### src/rtl/rr_req_gnt_arbiter.sv
// Round-robin req/gnt arbiter with registered one-hot grant, hold timeout and revoke blocking.
// Define RR_ARB_ASSERT_EN to elaborate the embedded SVA checkers.
module rr_req_gnt_arbiter #(
  parameter int unsigned NUM_REQ  = 4,
  parameter int unsigned MAX_HOLD = 8,
  localparam int unsigned CNT_W   = $clog2(MAX_HOLD + 1),
  localparam int unsigned ID_W    = $clog2(NUM_REQ)
) (
  input  logic               clk,
  input  logic               reset,
  input  logic [NUM_REQ-1:0] req,
  output logic [NUM_REQ-1:0] gnt,
  output logic [ID_W-1:0]    gnt_id,
  output logic               busy,
  output logic               timeout,
  output logic [NUM_REQ-1:0] blocked
);

  typedef enum logic [1:0] {StIdle, StGrant, StGap} state_e;

  state_e             state_q, state_d;
  logic [NUM_REQ-1:0] gnt_q, gnt_d;
  logic [ID_W-1:0]    gnt_id_q, gnt_id_d;
  logic [ID_W-1:0]    ptr_q, ptr_d;
  logic [CNT_W-1:0]   hold_q, hold_d;
  logic               timeout_q, timeout_d;
  logic [NUM_REQ-1:0] blocked_q, blocked_d;

  logic [NUM_REQ-1:0] eligible;
  logic               pick_found;
  logic [ID_W-1:0]    pick_idx;

  // (base + off) mod NUM_REQ, valid for any NUM_REQ, not just powers of two.
  function automatic logic [ID_W-1:0] wrap_add(input logic [ID_W-1:0] base,
                                               input logic [ID_W:0]   off);
    logic [ID_W:0] sum;
    sum = {1'b0, base} + off;
    if (sum >= (ID_W + 1)'(NUM_REQ)) begin
      sum = sum - (ID_W + 1)'(NUM_REQ);
    end
    return sum[ID_W-1:0];
  endfunction

  assign eligible = req & ~blocked_q;

  always_comb begin
    pick_found = 1'b0;
    pick_idx   = '0;
    for (int k = 0; k < NUM_REQ; k++) begin
      logic [ID_W-1:0] cand;
      cand = wrap_add(ptr_q, (ID_W + 1)'(k));
      if (!pick_found && eligible[cand]) begin
        pick_found = 1'b1;
        pick_idx   = cand;
      end
    end
  end

  always_comb begin
    state_d   = state_q;
    gnt_d     = gnt_q;
    gnt_id_d  = gnt_id_q;
    ptr_d     = ptr_q;
    hold_d    = hold_q;
    timeout_d = 1'b0;
    // A channel is unblocked on any edge where its request is seen low.
    blocked_d = blocked_q & req;

    case (state_q)
      // The single gap cycle also arbitrates at its exit edge, so grants are
      // separated by exactly one gnt=0 cycle when requests are pending.
      StIdle, StGap: begin
        if (pick_found) begin
          gnt_d           = '0;
          gnt_d[pick_idx] = 1'b1;
          gnt_id_d        = pick_idx;
          hold_d          = CNT_W'(1);
          state_d         = StGrant;
        end else begin
          state_d = StIdle;
        end
      end
      StGrant: begin
        if (!req[gnt_id_q]) begin
          gnt_d   = '0;
          ptr_d   = wrap_add(gnt_id_q, (ID_W + 1)'(1));
          hold_d  = '0;
          state_d = StGap;
        end else if (hold_q == CNT_W'(MAX_HOLD)) begin
          gnt_d               = '0;
          ptr_d               = wrap_add(gnt_id_q, (ID_W + 1)'(1));
          hold_d              = '0;
          timeout_d           = 1'b1;
          blocked_d[gnt_id_q] = 1'b1;
          state_d             = StGap;
        end else begin
          hold_d = hold_q + 1'b1;
        end
      end
      default: state_d = StIdle;
    endcase
  end

  always_ff @(posedge clk or posedge reset) begin
    if (reset) begin
      state_q   <= StIdle;
      gnt_q     <= '0;
      gnt_id_q  <= '0;
      ptr_q     <= '0;
      hold_q    <= '0;
      timeout_q <= 1'b0;
      blocked_q <= '0;
    end else begin
      state_q   <= state_d;
      gnt_q     <= gnt_d;
      gnt_id_q  <= gnt_id_d;
      ptr_q     <= ptr_d;
      hold_q    <= hold_d;
      timeout_q <= timeout_d;
      blocked_q <= blocked_d;
    end
  end

  assign gnt     = gnt_q;
  assign gnt_id  = gnt_id_q;
  assign busy    = |gnt_q;
  assign timeout = timeout_q;
  assign blocked = blocked_q;

`ifdef RR_ARB_ASSERT_EN
  localparam int unsigned FairBound = NUM_REQ * (MAX_HOLD + 2);

  a_onehot: assert property (@(posedge clk) disable iff (reset) $onehot0(gnt))
    else $error("rr_req_gnt_arbiter: gnt not onehot0, gnt=%b", gnt);

  a_timeout_fall: assert property (@(posedge clk) disable iff (reset) timeout |-> $fell(busy))
    else $error("rr_req_gnt_arbiter: timeout without gnt fall, channel %0d", gnt_id);

  for (genvar i = 0; i < NUM_REQ; i++) begin : g_chk
    int unsigned wait_q;
    int unsigned run_q;

    always_ff @(posedge clk or posedge reset) begin
      if (reset) begin
        wait_q <= 0;
        run_q  <= 0;
      end else begin
        wait_q <= (gnt[i] || !req[i] || blocked[i]) ? 0 : wait_q + 1;
        run_q  <= gnt[i] ? run_q + 1 : 0;
      end
    end

    a_fair: assert property (@(posedge clk) disable iff (reset) wait_q < FairBound)
      else $error("rr_req_gnt_arbiter: channel %0d starved", i);

    a_hold: assert property (@(posedge clk) disable iff (reset) run_q <= MAX_HOLD)
      else $error("rr_req_gnt_arbiter: channel %0d held gnt too long", i);
  end
`endif

endmodule

### config.mk
export PLATFORM = ihp-sg13g2
export DESIGN_NAME = rr_req_gnt_arbiter
export DESIGN_NICKNAME = d
export VERILOG_FILES = /design/src/rtl/rr_req_gnt_arbiter.sv
export SDC_FILE = /design/constraint.sdc
export NUM_CORES = 1
export LEC_CHECK = 0
export ABC_CLOCK_PERIOD_IN_PS = 3200
export BUFFER_PORTS_ARGS = -buffer_cell sg13g2_buf_2
export CORE_AREA = 30 30 93 96
export DETAILED_ROUTE_END_ITERATION = 10
export DIE_AREA = 0 0 123 126
export MAX_ROUTING_LAYER = Metal4
export PLACE_DENSITY = 0.67
export SLEW_MARGIN = 30
export SYNTH_ARGS = -nofsm -noshare
export SYNTH_HDL_FRONTEND = slang
export SYNTH_SLANG_ARGS = --single-unit
### constraint.sdc
create_clock -name clk -period 3.2 [get_ports clk]
set_clock_uncertainty 0.2 [all_clocks]
set_input_delay 0.96 -clock clk [delete_from_list [all_inputs] [get_ports clk]]
set_output_delay 0.96 -clock clk [all_outputs]
set_load 0.02 [all_outputs]
==> results.py, run 1 <==
metrics = {
    "setup_path": {
        "critical_path.startpoint": "req[1]",
        "start_kind": "input port",
        "end_kind": "register",
        "rr_worst_depth": 6,
        "path_cells": "buf_2 > mux4_1 > inv_1 > o21ai_1 > buf_1 > inv_2 > nor3_2",
        "crit_arrival_ns": 1.76,
        "max_stage_delay_ns": 0.21,
        "path_depth": 7,
        "criticalPathCategory": "in -> reg",
        "r2r-end": "hold_q[3]",
        "rrSetupSlack_ns": 1.83,
        "required_ns": 3.07,
        "cp_max_fo": 5,
        "worst-path-buf-inv": 4,
        "slowest_stage": "o21ai_1",
        "reg2reg_from": "gnt_id[1]",
        "crit_family": "buffers and inverters",
        "cp-endpoint": "hold_q[3]",
    },
    "place": {
        "place_congestion": 0.634,
        "portBuffers": 17,
        "place_inst": 121,
        "hpwlAfterDp_um": 2600,
    },
    "synth": {
        "syn_area_um2": 1800,
        "synthDistinctLibCells": 28,
        "synth-seq-cells": 19,
        "ys.flop_type": "dfrbpq_1",
        "yosysWarnings": 1,
        "synthesis.instances": 104,
        "syn_area_per_cell_um2": 17.3,
        "synthesis.nets": 110,
        "seq_area_frac_synth": 0.516,
    },
    "pwr": {
        "p_per_area_nw_per_um2": 414,
        "totalPowerFinal_mw": 0.818,
        "leakage_nw": 136,
        "ir_drop_mv": 2.61,
    },
    "grt": {
        "grt_overflow": 0,
        "grt_util_all_layers": 0.0402,
        "grt_pass1_wl_um": 4930,
        "antenna_found_initial": 0,
        "grt_max_degree": 9,
        "grt_pass1_vias": 780,
    },
    "timing": {
        "rsz0062_at_grt": "false",
        "fin_crit_sh": 0.591,
        "finalSetupViolations": 0,
        "hold_ws_ns": 0.0995,
        "relSlewSlack": 0.904,
        "min_period_ns": 1.89,
        "worst_slew_pin_slew_ns": 0.241,
        "drv_fanout": 0,
        "fin_tns_setup_ns": 0,
        "hold_viol": 0,
        "max_freq_ghz": 0.529,
        "finalMaxSlewViolations": 0,
    },
    "clock_network": {
        "tritoncts.num_buffers": 5,
        "clkTransAtPathRegs_ns": 0.06,
        "cts_setup_buffers": 0,
        "cts_root_buf": "buf_2",
        "clock_path_buffers": 2,
        "cts_tree": "done",
        "clock_latency_ns": 0.19,
        "htree_levels": 2,
        "cts_resized": 0,
        "cts.sinks": 19,
        "ctsHoldBuffers": 0,
    },
    "floorplan": {
        "rows": 17,
        "core_area_um2": 4010,
        "fp.dieH_um": 126,
        "fp.dieW_um": 123,
        "start_util": 0.450,
        "dieArea_um2": 15500,
        "num_tap_cells": 0,
        "io_pins": 18,
    },
    "final_layout": {
        "nets": 134,
        "area_growth_pct": 9.46,
        "fin_cells": 127,
        "layout-drive-gt1-share": 0.260,
        "antenna_cells": 0,
    },
    "outcome": {
        "status": "finished clean",
    },
    "min_path": {
        "holdPathStages": 2,
        "hold_path_class": "reg -> reg",
    },
    "route": {
        "detail-route-antenna-nets": 0,
        "drt_iter0_markers": 27,
        "drc_errors": 0,
        "first_pass_iters": 4,
        "vias": 808,
        "routedWlPerCell_um": 25.2,
        "avgViaCountPerCell": 6.36,
        "totalWireLength_um": 3200,
    },
    "job": {
        "cap_viol_max_count": 0,
    },
}
## state kept, by name, summed over array words and instances, names as in the netlist
signal and count:
gnt_id 2, gnt 4, blocked 4, timeout 1, state_q 2, hold_q 4, ptr_q 2
## power breakdown
part	switching [mW]	internal, mW	total (mW)
Combinational	0.151	0.111	0.262
Clock	0.0493	0.0320	0.0814
Sequential	0.0526	0.422	0.475
Total	0.253	0.565	0.818
## worst reg2reg max path: cells and delay by family (launching register included)
family | cells | stage delay [ns]
flip-flops | 1 | 0.25
AND/OR/NAND/NOR | 1 | 0.08
AO/OA/AOI/OAI | 1 | 0.21
buffers and inverters | 3 | 0.27
multiplexers | 1 | 0.24
## through the flow
step           setup WS (ns)   util  instance area (µm²)
2_1_floorplan           1.34      -                 1800
3_3_place_gp            1.15  0.480                 1920
3_5_place_dp            1.12  0.480                 1920
4_1_cts                 1.30  0.492                 1970
5_1_grt                 1.24  0.492                 1970
6_report                1.31  0.492                 1970
## worst min path at each step
stage / from / to / slack [ns]
floorplan: ptr_q[0] / ptr_q[0] / 0.06
global placement: ptr_q[0] / ptr_q[0] / 0.08
detailed placement: ptr_q[0] / ptr_q[0] / 0.09
CTS: ptr_q[0] / ptr_q[0] / 0.10
global route: gnt[2] / gnt[2] / 0.14
finish: ptr_q[0] / ptr_q[0] / 0.1
## layout by cell type (no fill, tap or decap), drive strengths merged
| cell | netlist | layout |
|---|---|---|
| buf | 3 | 25 |
| dfrbpq | 19 | 19 |
| o21ai | 15 | 15 |
| inv | 12 | 13 |
| nand2 | 13 | 13 |
| nand3 | 6 | 6 |
| nand2b | 5 | 5 |
| nor2b | 5 | 5 |
| a22oi | 3 | 3 |
| nor2 | 3 | 3 |
| nor4 | 2 | 2 |
| mux2 | 2 | 2 |
| or2 | 2 | 2 |
| a21oi | 2 | 2 |
| a21o | 2 | 2 |
| nand4 | 2 | 2 |
| nor3 | 2 | 2 |
| mux4 | 1 | 1 |
| nand3b | 1 | 1 |
| a221oi | 1 | 1 |
| and2 | 1 | 1 |
| or4 | 1 | 1 |
| xnor2 | 1 | 1 |
## synthesized netlist by cell type (2+ instances only)
cell,instances,area [µm²]
dfrbpq_1,19,931
o21ai_1,15,136
nand2_1,12,87.1
inv_1,11,59.9
nand3_1,6,54.4
nand2b_1,5,45.4
a22oi_1,3,32.5
nor2b_2,3,38.1
a21o_1,2,25.4
a21oi_1,2,18.1
buf_8,2,47.2
mux2_1,2,36.3
nand4_1,2,21.8
nor2_1,2,14.5
nor2b_1,2,18.1
nor3_2,2,32.7
nor4_2,2,43.5
or2_1,2,18.1
## routing by layer
layer,part of all wire,wire length (µm),global-route usage
Metal5,0,0,-
Metal4,0.014,46,0
Metal3,0.42,1360,0.0432
Metal2,0.56,1800,0.0765
## cell type report
cell class	count	area [µm²]
inverter	12	67.1
timing repair buffer	20	176
clock buffer	5	45.4
clock inverter	1	5.44
multi-input combinational	70	749
fill	240	2040
sequential	19	931
## cell families (layout without fill, tap and decap cells)
| logic type | Yosys count | in the layout | share of synthesized area |
|---|---|---|---|
| flops | 19 | 19 | 0.516 |
| mux | 3 | 3 | 0.0413 |
| simple gates | 43 | 43 | 0.240 |
| compound gates | 23 | 23 | 0.126 |
| buf+inv | 15 | 38 | 0.0684 |
| xor+xnor | 1 | 1 | 0.00805 |
(Power assumes the default switching activity.)
==> run 2, diff against run 1 <==
Settings changed: ABC_AREA set to 1, ABC_CLOCK_PERIOD_IN_PS 3200 to 2000, CORE_AREA 30 30 93 96 to not set, CORE_MARGIN set to 30, CORE_UTILIZATION set to 49, DIE_AREA 0 0 123 126 to not set, PLACE_DENSITY 0.67 to 0.69.
Clock period 3.2 ns to 2 ns, I/O delays scaled along.
==> run 2 against run 1 <==
Power rose by 85%. Hold slack better by 0.020 ns. Final cell count grew 39%. Combinational power grew 150%. Count of clock-buffer cells in the layout unchanged. Highest routed layer unchanged. Cell area is 16% higher. Global-route usage grew 0.66 points. Area after synthesis increased by 15%. Critical path type unchanged.
==> results.py, run 2 <==
metrics = {
    "synth": {
        "synthesis.instances": 151,
        "synth_commonest_cells": "nand2_1, dfrbpq_1, nand3_1, inv_1, nor2_1",
        "synthDistinctLibCells": 20,
        "yosys.area.top_type_share": 0.450,
        "ys.flop_type": "dfrbpq_1",
        "syn_area_per_cell_um2": 13.7,
        "yosysWarnings": 1,
        "seq_area_frac_synth": 0.450,
        "synthesis.nets": 157,
        "yosys-top-cells-area": "dfrbpq_1, nand2_1, nand3_1, nor2_1, nor2_2",
        "yosys.area.top_type": "dfrbpq_1",
        "syn_area_um2": 2070,
        "synth-seq-cells": 19,
        "yosysMostFrequentCell": "nand2_1",
    },
    "setup_path": {
        "required_ns": 1.87,
        "reg2reg_from": "ptr_q[0]",
        "rrSetupSlack_ns": 0.48,
        "criticalPathCategory": "in -> reg",
        "rr_worst_depth": 9,
        "end_kind": "register",
        "cp_max_fo": 7,
        "crit_arrival_ns": 1.51,
        "critical_path.startpoint": "req[2]",
        "start_kind": "input port",
        "r2r-end": "gnt[2]",
        "cp-endpoint": "gnt[2]",
    },
    "clock_network": {
        "ctsHoldBuffers": 0,
        "clock_path_buffers": 2,
        "cts_tree": "done",
        "clock_latency_ns": 0.19,
        "cts_setup_buffers": 0,
        "htree_levels": 2,
        "clkTransAtPathRegs_ns": 0.06,
        "tritoncts.num_buffers": 5,
        "cts_resized": 0,
        "cts.sinks": 19,
        "cts_root_buf": "buf_2",
    },
    "final_layout": {
        "design_area_um2": 2290,
        "n_fill_cell": 235,
        "final_common_cell": "nand2_1",
        "layout-drive-gt1-share": 0.301,
        "post-route-util": 0.553,
        "layout.cells.most_common_list": "nand2_1, buf_2, dfrbpq_1",
        "antenna_cells": 0,
        "area_growth_pct": 10.6,
        "nets": 183,
    },
    "floorplan": {
        "dieArea_um2": 15600,
        "num_tap_cells": 0,
        "core_area_um2": 4130,
        "fp.dieW_um": 125,
        "start_util": 0.500,
        "rows": 17,
        "io_pins": 18,
        "fp.dieH_um": 125,
    },
    "timing": {
        "worst_slack_ns": 0.357,
        "finalSetupViolations": 0,
        "fin_tns_setup_ns": 0,
        "relSlewSlack": 0.909,
        "worst_slew_pin_slew_ns": 0.227,
        "hold_viol": 0,
        "finalMaxSlewViolations": 0,
        "fin_crit_sh": 0.821,
        "max_freq_ghz": 0.609,
        "min_period_ns": 1.64,
        "drv_fanout": 0,
        "rsz0062_at_grt": "false",
    },
    "pwr": {
        "ir_drop_mv": 17.0,
        "leakage_nw": 127,
        "p_per_area_nw_per_um2": 663,
    },
    "grt": {
        "antenna_found_initial": 0,
        "grt_max_degree": 9,
        "grt_util_all_layers": 0.0469,
        "grt_pass1_vias": 977,
        "grt_pass1_wl_um": 5930,
        "grt_overflow": 0,
    },
    "place": {
        "portBuffers": 17,
        "place_congestion": 0.566,
        "hpwlAfterDp_um": 3000,
        "placed_area_um2": 2240,
        "dp_worst_setup_slack_ns": 0.227,
    },
    "route": {
        "detail-route-antenna-nets": 0,
        "first_pass_iters": 4,
        "wirelength_metal2_um": 2300,
        "metal3WireLength_um": 1310,
        "avgViaCountPerCell": 5.93,
        "totalWireLength_um": 3790,
        "vias": 1044,
        "routedWlPerCell_um": 21.6,
        "drc_errors": 0,
        "wl_metal4_um": 184,
        "drt_iter0_markers": 45,
    },
    "outcome": {
        "status": "finished clean",
    },
    "job": {
        "cap_viol_max_count": 0,
    },
    "min_path": {
        "hold_path_class": "reg -> reg",
    },
}
## run 2: cell types whose count changed after synthesis, moves of 7 or more
cell     delta
o21ai_1     -7
nor2_1     +10
nor2_2      +7
inv_2       +8
nand2_1    +25
nand3_1    +10
## run 2: worst min-delay path by stage
stage / from / endpoint / slack (ns) / cells past startpoint
2_1_floorplan: hold_q[1] / hold_q[1] / 0.08 / 2
3_3_place_gp: hold_q[1] / hold_q[1] / 0.1 / 2
3_5_place_dp: gnt[2] / gnt[2] / 0.1 / 2
4_1_cts: blocked[0] / blocked[0] / 0.12 / 2
5_1_grt: hold_q[0] / hold_q[0] / 0.14 / 2
6_report: gnt[0] / gnt[0] / 0.12 / 2
## run 2: critical path, cell delays in order
cell and delay (ns):
buf_2 0.08, nand3_1 0.13, nand2_2 0.08, nor2_2 0.05
a21oi_2 0.15, nor2_2 0.12, inv_2 0.04, nor2b_2 0.11
nand2_1 0.09, nand2_1 0.06
## run 2: layer usage
metal / share of wire / track usage / vias to the layer above
Metal1: - / - / 540
Metal4: 0.048 / 0 / 0
Metal3: 0.35 / 0.0404 / 54
Metal2: 0.61 / 0.102 / 450
Metal5: 0 / - / -
## run 2: cell families (layout without fill, tap and decap cells)
kind of cell | after synthesis | after routing | synth area share
AND/OR/NAND/NOR | 88 | 88 | 0.374
buffers and inverters | 24 | 49 | 0.0764
flip-flops | 19 | 19 | 0.450
AO/OA/AOI/OAI | 17 | 17 | 0.0781
XOR/XNOR | 3 | 3 | 0.0211
## run 2: power by group
part | internal (mW) | total, mW | switching [mW]
logic | 0.234 | 0.649 | 0.415
registers | 0.659 | 0.733 | 0.0742
clock network | 0.0512 | 0.133 | 0.0816
total | 0.944 | 1.52 | 0.571
## run 2: through the flow
step / total power, mW / hold slack [ns] / std cells
floorplan: 1.22 / 0.0835 / 151
global placement: 1.37 / 0.0985 / 170
detailed placement: 1.38 / 0.0977 / 170
CTS: 1.52 / 0.123 / 176
global route: 1.61 / 0.140 / 176
finish: 1.52 / 0.120 / 176
## run 2: layout make-up
| class | count | area [µm²] | share of cell area |
|---|---|---|---|
| clock inverters | 1 | 5.44 | 0.00238 |
| inverters | 24 | 158 | 0.0690 |
| flip-flops and latches | 19 | 931 | 0.407 |
| clock buffers | 5 | 45.4 | 0.0198 |
| repair buffers | 19 | 169 | 0.0738 |
| multi-input cells | 108 | 978 | 0.428 |
==> run 3, diff against run 2 <==
Settings changed: ABC_CLOCK_PERIOD_IN_PS 2000 to 1630.
Clock period 2 ns to 1.63 ns, I/O delays scaled along.
==> run 3 against run 2 <==
Combinational power is 26% higher. Setup slack worse by 0.17 ns. Count of clock-buffer cells in the layout stayed put. Critical path depth is 1 higher. Clock power is 25% higher. Register-to-register slack worse by 0.28 ns. Global-route usage is 0.33 points higher. Wire length is 2.4% higher. Power is 24% higher. Sequential cell count stayed put. Die area stayed put. Critical path type unchanged.
==> results.py, run 3 (synthesis results as in run 2) <==
metrics = {
    "place": {
        "place_inst": 175,
        "hpwlAfterDp_um": 3120,
        "place_congestion": 0.566,
        "portBuffers": 17,
    },
    "grt": {
        "grt_overflow": 0,
        "grt_max_degree": 9,
        "grt_pass1_wl_um": 6250,
        "grt_pass1_vias": 1048,
        "antenna_found_initial": 0,
        "grt_util_all_layers": 0.0502,
    },
    "timing": {
        "min_period_ns": 1.45,
        "relSlewSlack": 0.919,
        "rsz0062_at_grt": "false",
        "fin_tns_setup_ns": 0,
        "fin_crit_sh": 0.887,
        "finalSetupViolations": 0,
        "finalMaxSlewViolations": 0,
        "drv_fanout": 0,
        "hold_viol": 0,
        "worst_slew_pin_slew_ns": 0.203,
        "max_freq_ghz": 0.691,
    },
    "floorplan": {
        "core_area_um2": 4130,
        "fp.dieW_um": 125,
        "rows": 17,
        "num_tap_cells": 0,
        "fp.dieH_um": 125,
        "start_util": 0.500,
        "io_pins": 18,
        "dieArea_um2": 15600,
    },
    "final_layout": {
        "multi_input_area_um2": 978,
        "layout-drive-gt1-share": 0.298,
        "seq_area_um2": 931,
        "layout.cells.most_common_list": "nand2_1, buf_2, dfrbpq_1",
        "area_growth_pct": 12.5,
        "fin_cells": 181,
        "antenna_cells": 0,
        "n_fill_cell": 240,
        "final_common_cell": "nand2_1",
        "nets": 188,
    },
    "setup_path": {
        "cp_max_fo": 4,
        "crit_arrival_ns": 1.33,
        "criticalPathCategory": "in -> reg",
        "max_stage_delay_ns": 0.14,
        "slowest_stage": "nand3_1",
        "end_kind": "register",
        "start_kind": "input port",
        "path_cells": "buf_2 > nand3_1 > nand2_2 > nor2_2 > inv_1 > nand2_1 > nor3_2 > nor2_1 > nor2b_2 > nand2_1 > nand2_1",
        "required_ns": 1.51,
        "path_common_cell": "nand2_1",
    },
    "clock_network": {
        "htree_levels": 2,
        "cts.sinks": 19,
        "clock_latency_ns": 0.20,
        "cts_resized": 0,
        "ctsHoldBuffers": 0,
        "clock_path_buffers": 2,
        "tritoncts.num_buffers": 5,
        "clkTransAtPathRegs_ns": 0.05,
        "cts_setup_buffers": 0,
        "cts_root_buf": "buf_2",
        "cts_tree": "done",
    },
    "job": {
        "cap_viol_max_count": 0,
    },
    "route": {
        "routedWlPerCell_um": 21.5,
        "vias": 1009,
        "drt_iter0_markers": 76,
        "totalWireLength_um": 3890,
        "first_pass_iters": 4,
        "detail-route-antenna-nets": 0,
        "avgViaCountPerCell": 5.57,
        "drc_errors": 0,
    },
    "pwr": {
        "ir_drop_mv": 24.9,
        "p_per_area_nw_per_um2": 811,
        "leakage_nw": 124,
    },
    "outcome": {
        "status": "finished clean",
    },
    "min_path": {
        "hold_path_class": "reg -> reg",
    },
}
[run 3: cell types whose count changed in the layout (fill, tap and decap cells not counted)]
cell | before | now
buf_2 | 22 | 23
buf_1 | 2 | 6
[run 3: metal layers]
metal	track usage	up-vias	wire length [µm]
Metal1	-	552	-
Metal2	0.107	442	2480
Metal3	0.0454	15	1350
Metal4	0	0	57
Metal5	-	-	0
[run 3: worst paths after layout]
check	start	endpoint	cells after the start	slack, ns
worst min register to register	gnt[3]	gnt[3]	2	0.11
min in group asynchronous	reset	gnt[3]	2	0.46
worst max register to register	ptr_q[0]	gnt[3]	10	0.20
max in group asynchronous	reset	hold_q[1]	3	0.55
worst min-delay path	gnt[3]	gnt[3]	2	0.11
worst max-delay path	req[3]	gnt[3]	11	0.18
[run 3: worst max-delay path, delay by kind of cell]
family,cells,cell delay [ns]
simple gates,9,0.72
buf+inv,2,0.13
[run 3: power breakdown]
part | switching, mW | internal, mW
Sequential | 0.0921 | 0.808
Clock | 0.103 | 0.0629
Combinational | 0.513 | 0.305
[run 3: through the flow]
step	area (µm²)	total power, mW	hold slack, ns	setup WS (ns)	util
finish	2320	1.88	0.113	0.183	0.562
global route	2320	2.02	0.142	0.0754	0.562
CTS	2320	1.89	0.117	0.203	0.562
detailed placement	2270	1.73	0.0976	0.0116	0.550
global placement	2270	1.71	0.0947	0.0187	0.550
floorplan	2070	1.50	0.0835	0.185	-
[run 3: cell type report]
class / instances / share of cell area
Clock inverter: 1 / 0.00234
Sequential cell: 19 / 0.400
Clock buffer: 5 / 0.0195
Inverter: 24 / 0.0679
Timing Repair Buffer: 24 / 0.0890
Multi-Input combinational cell: 108 / 0.421
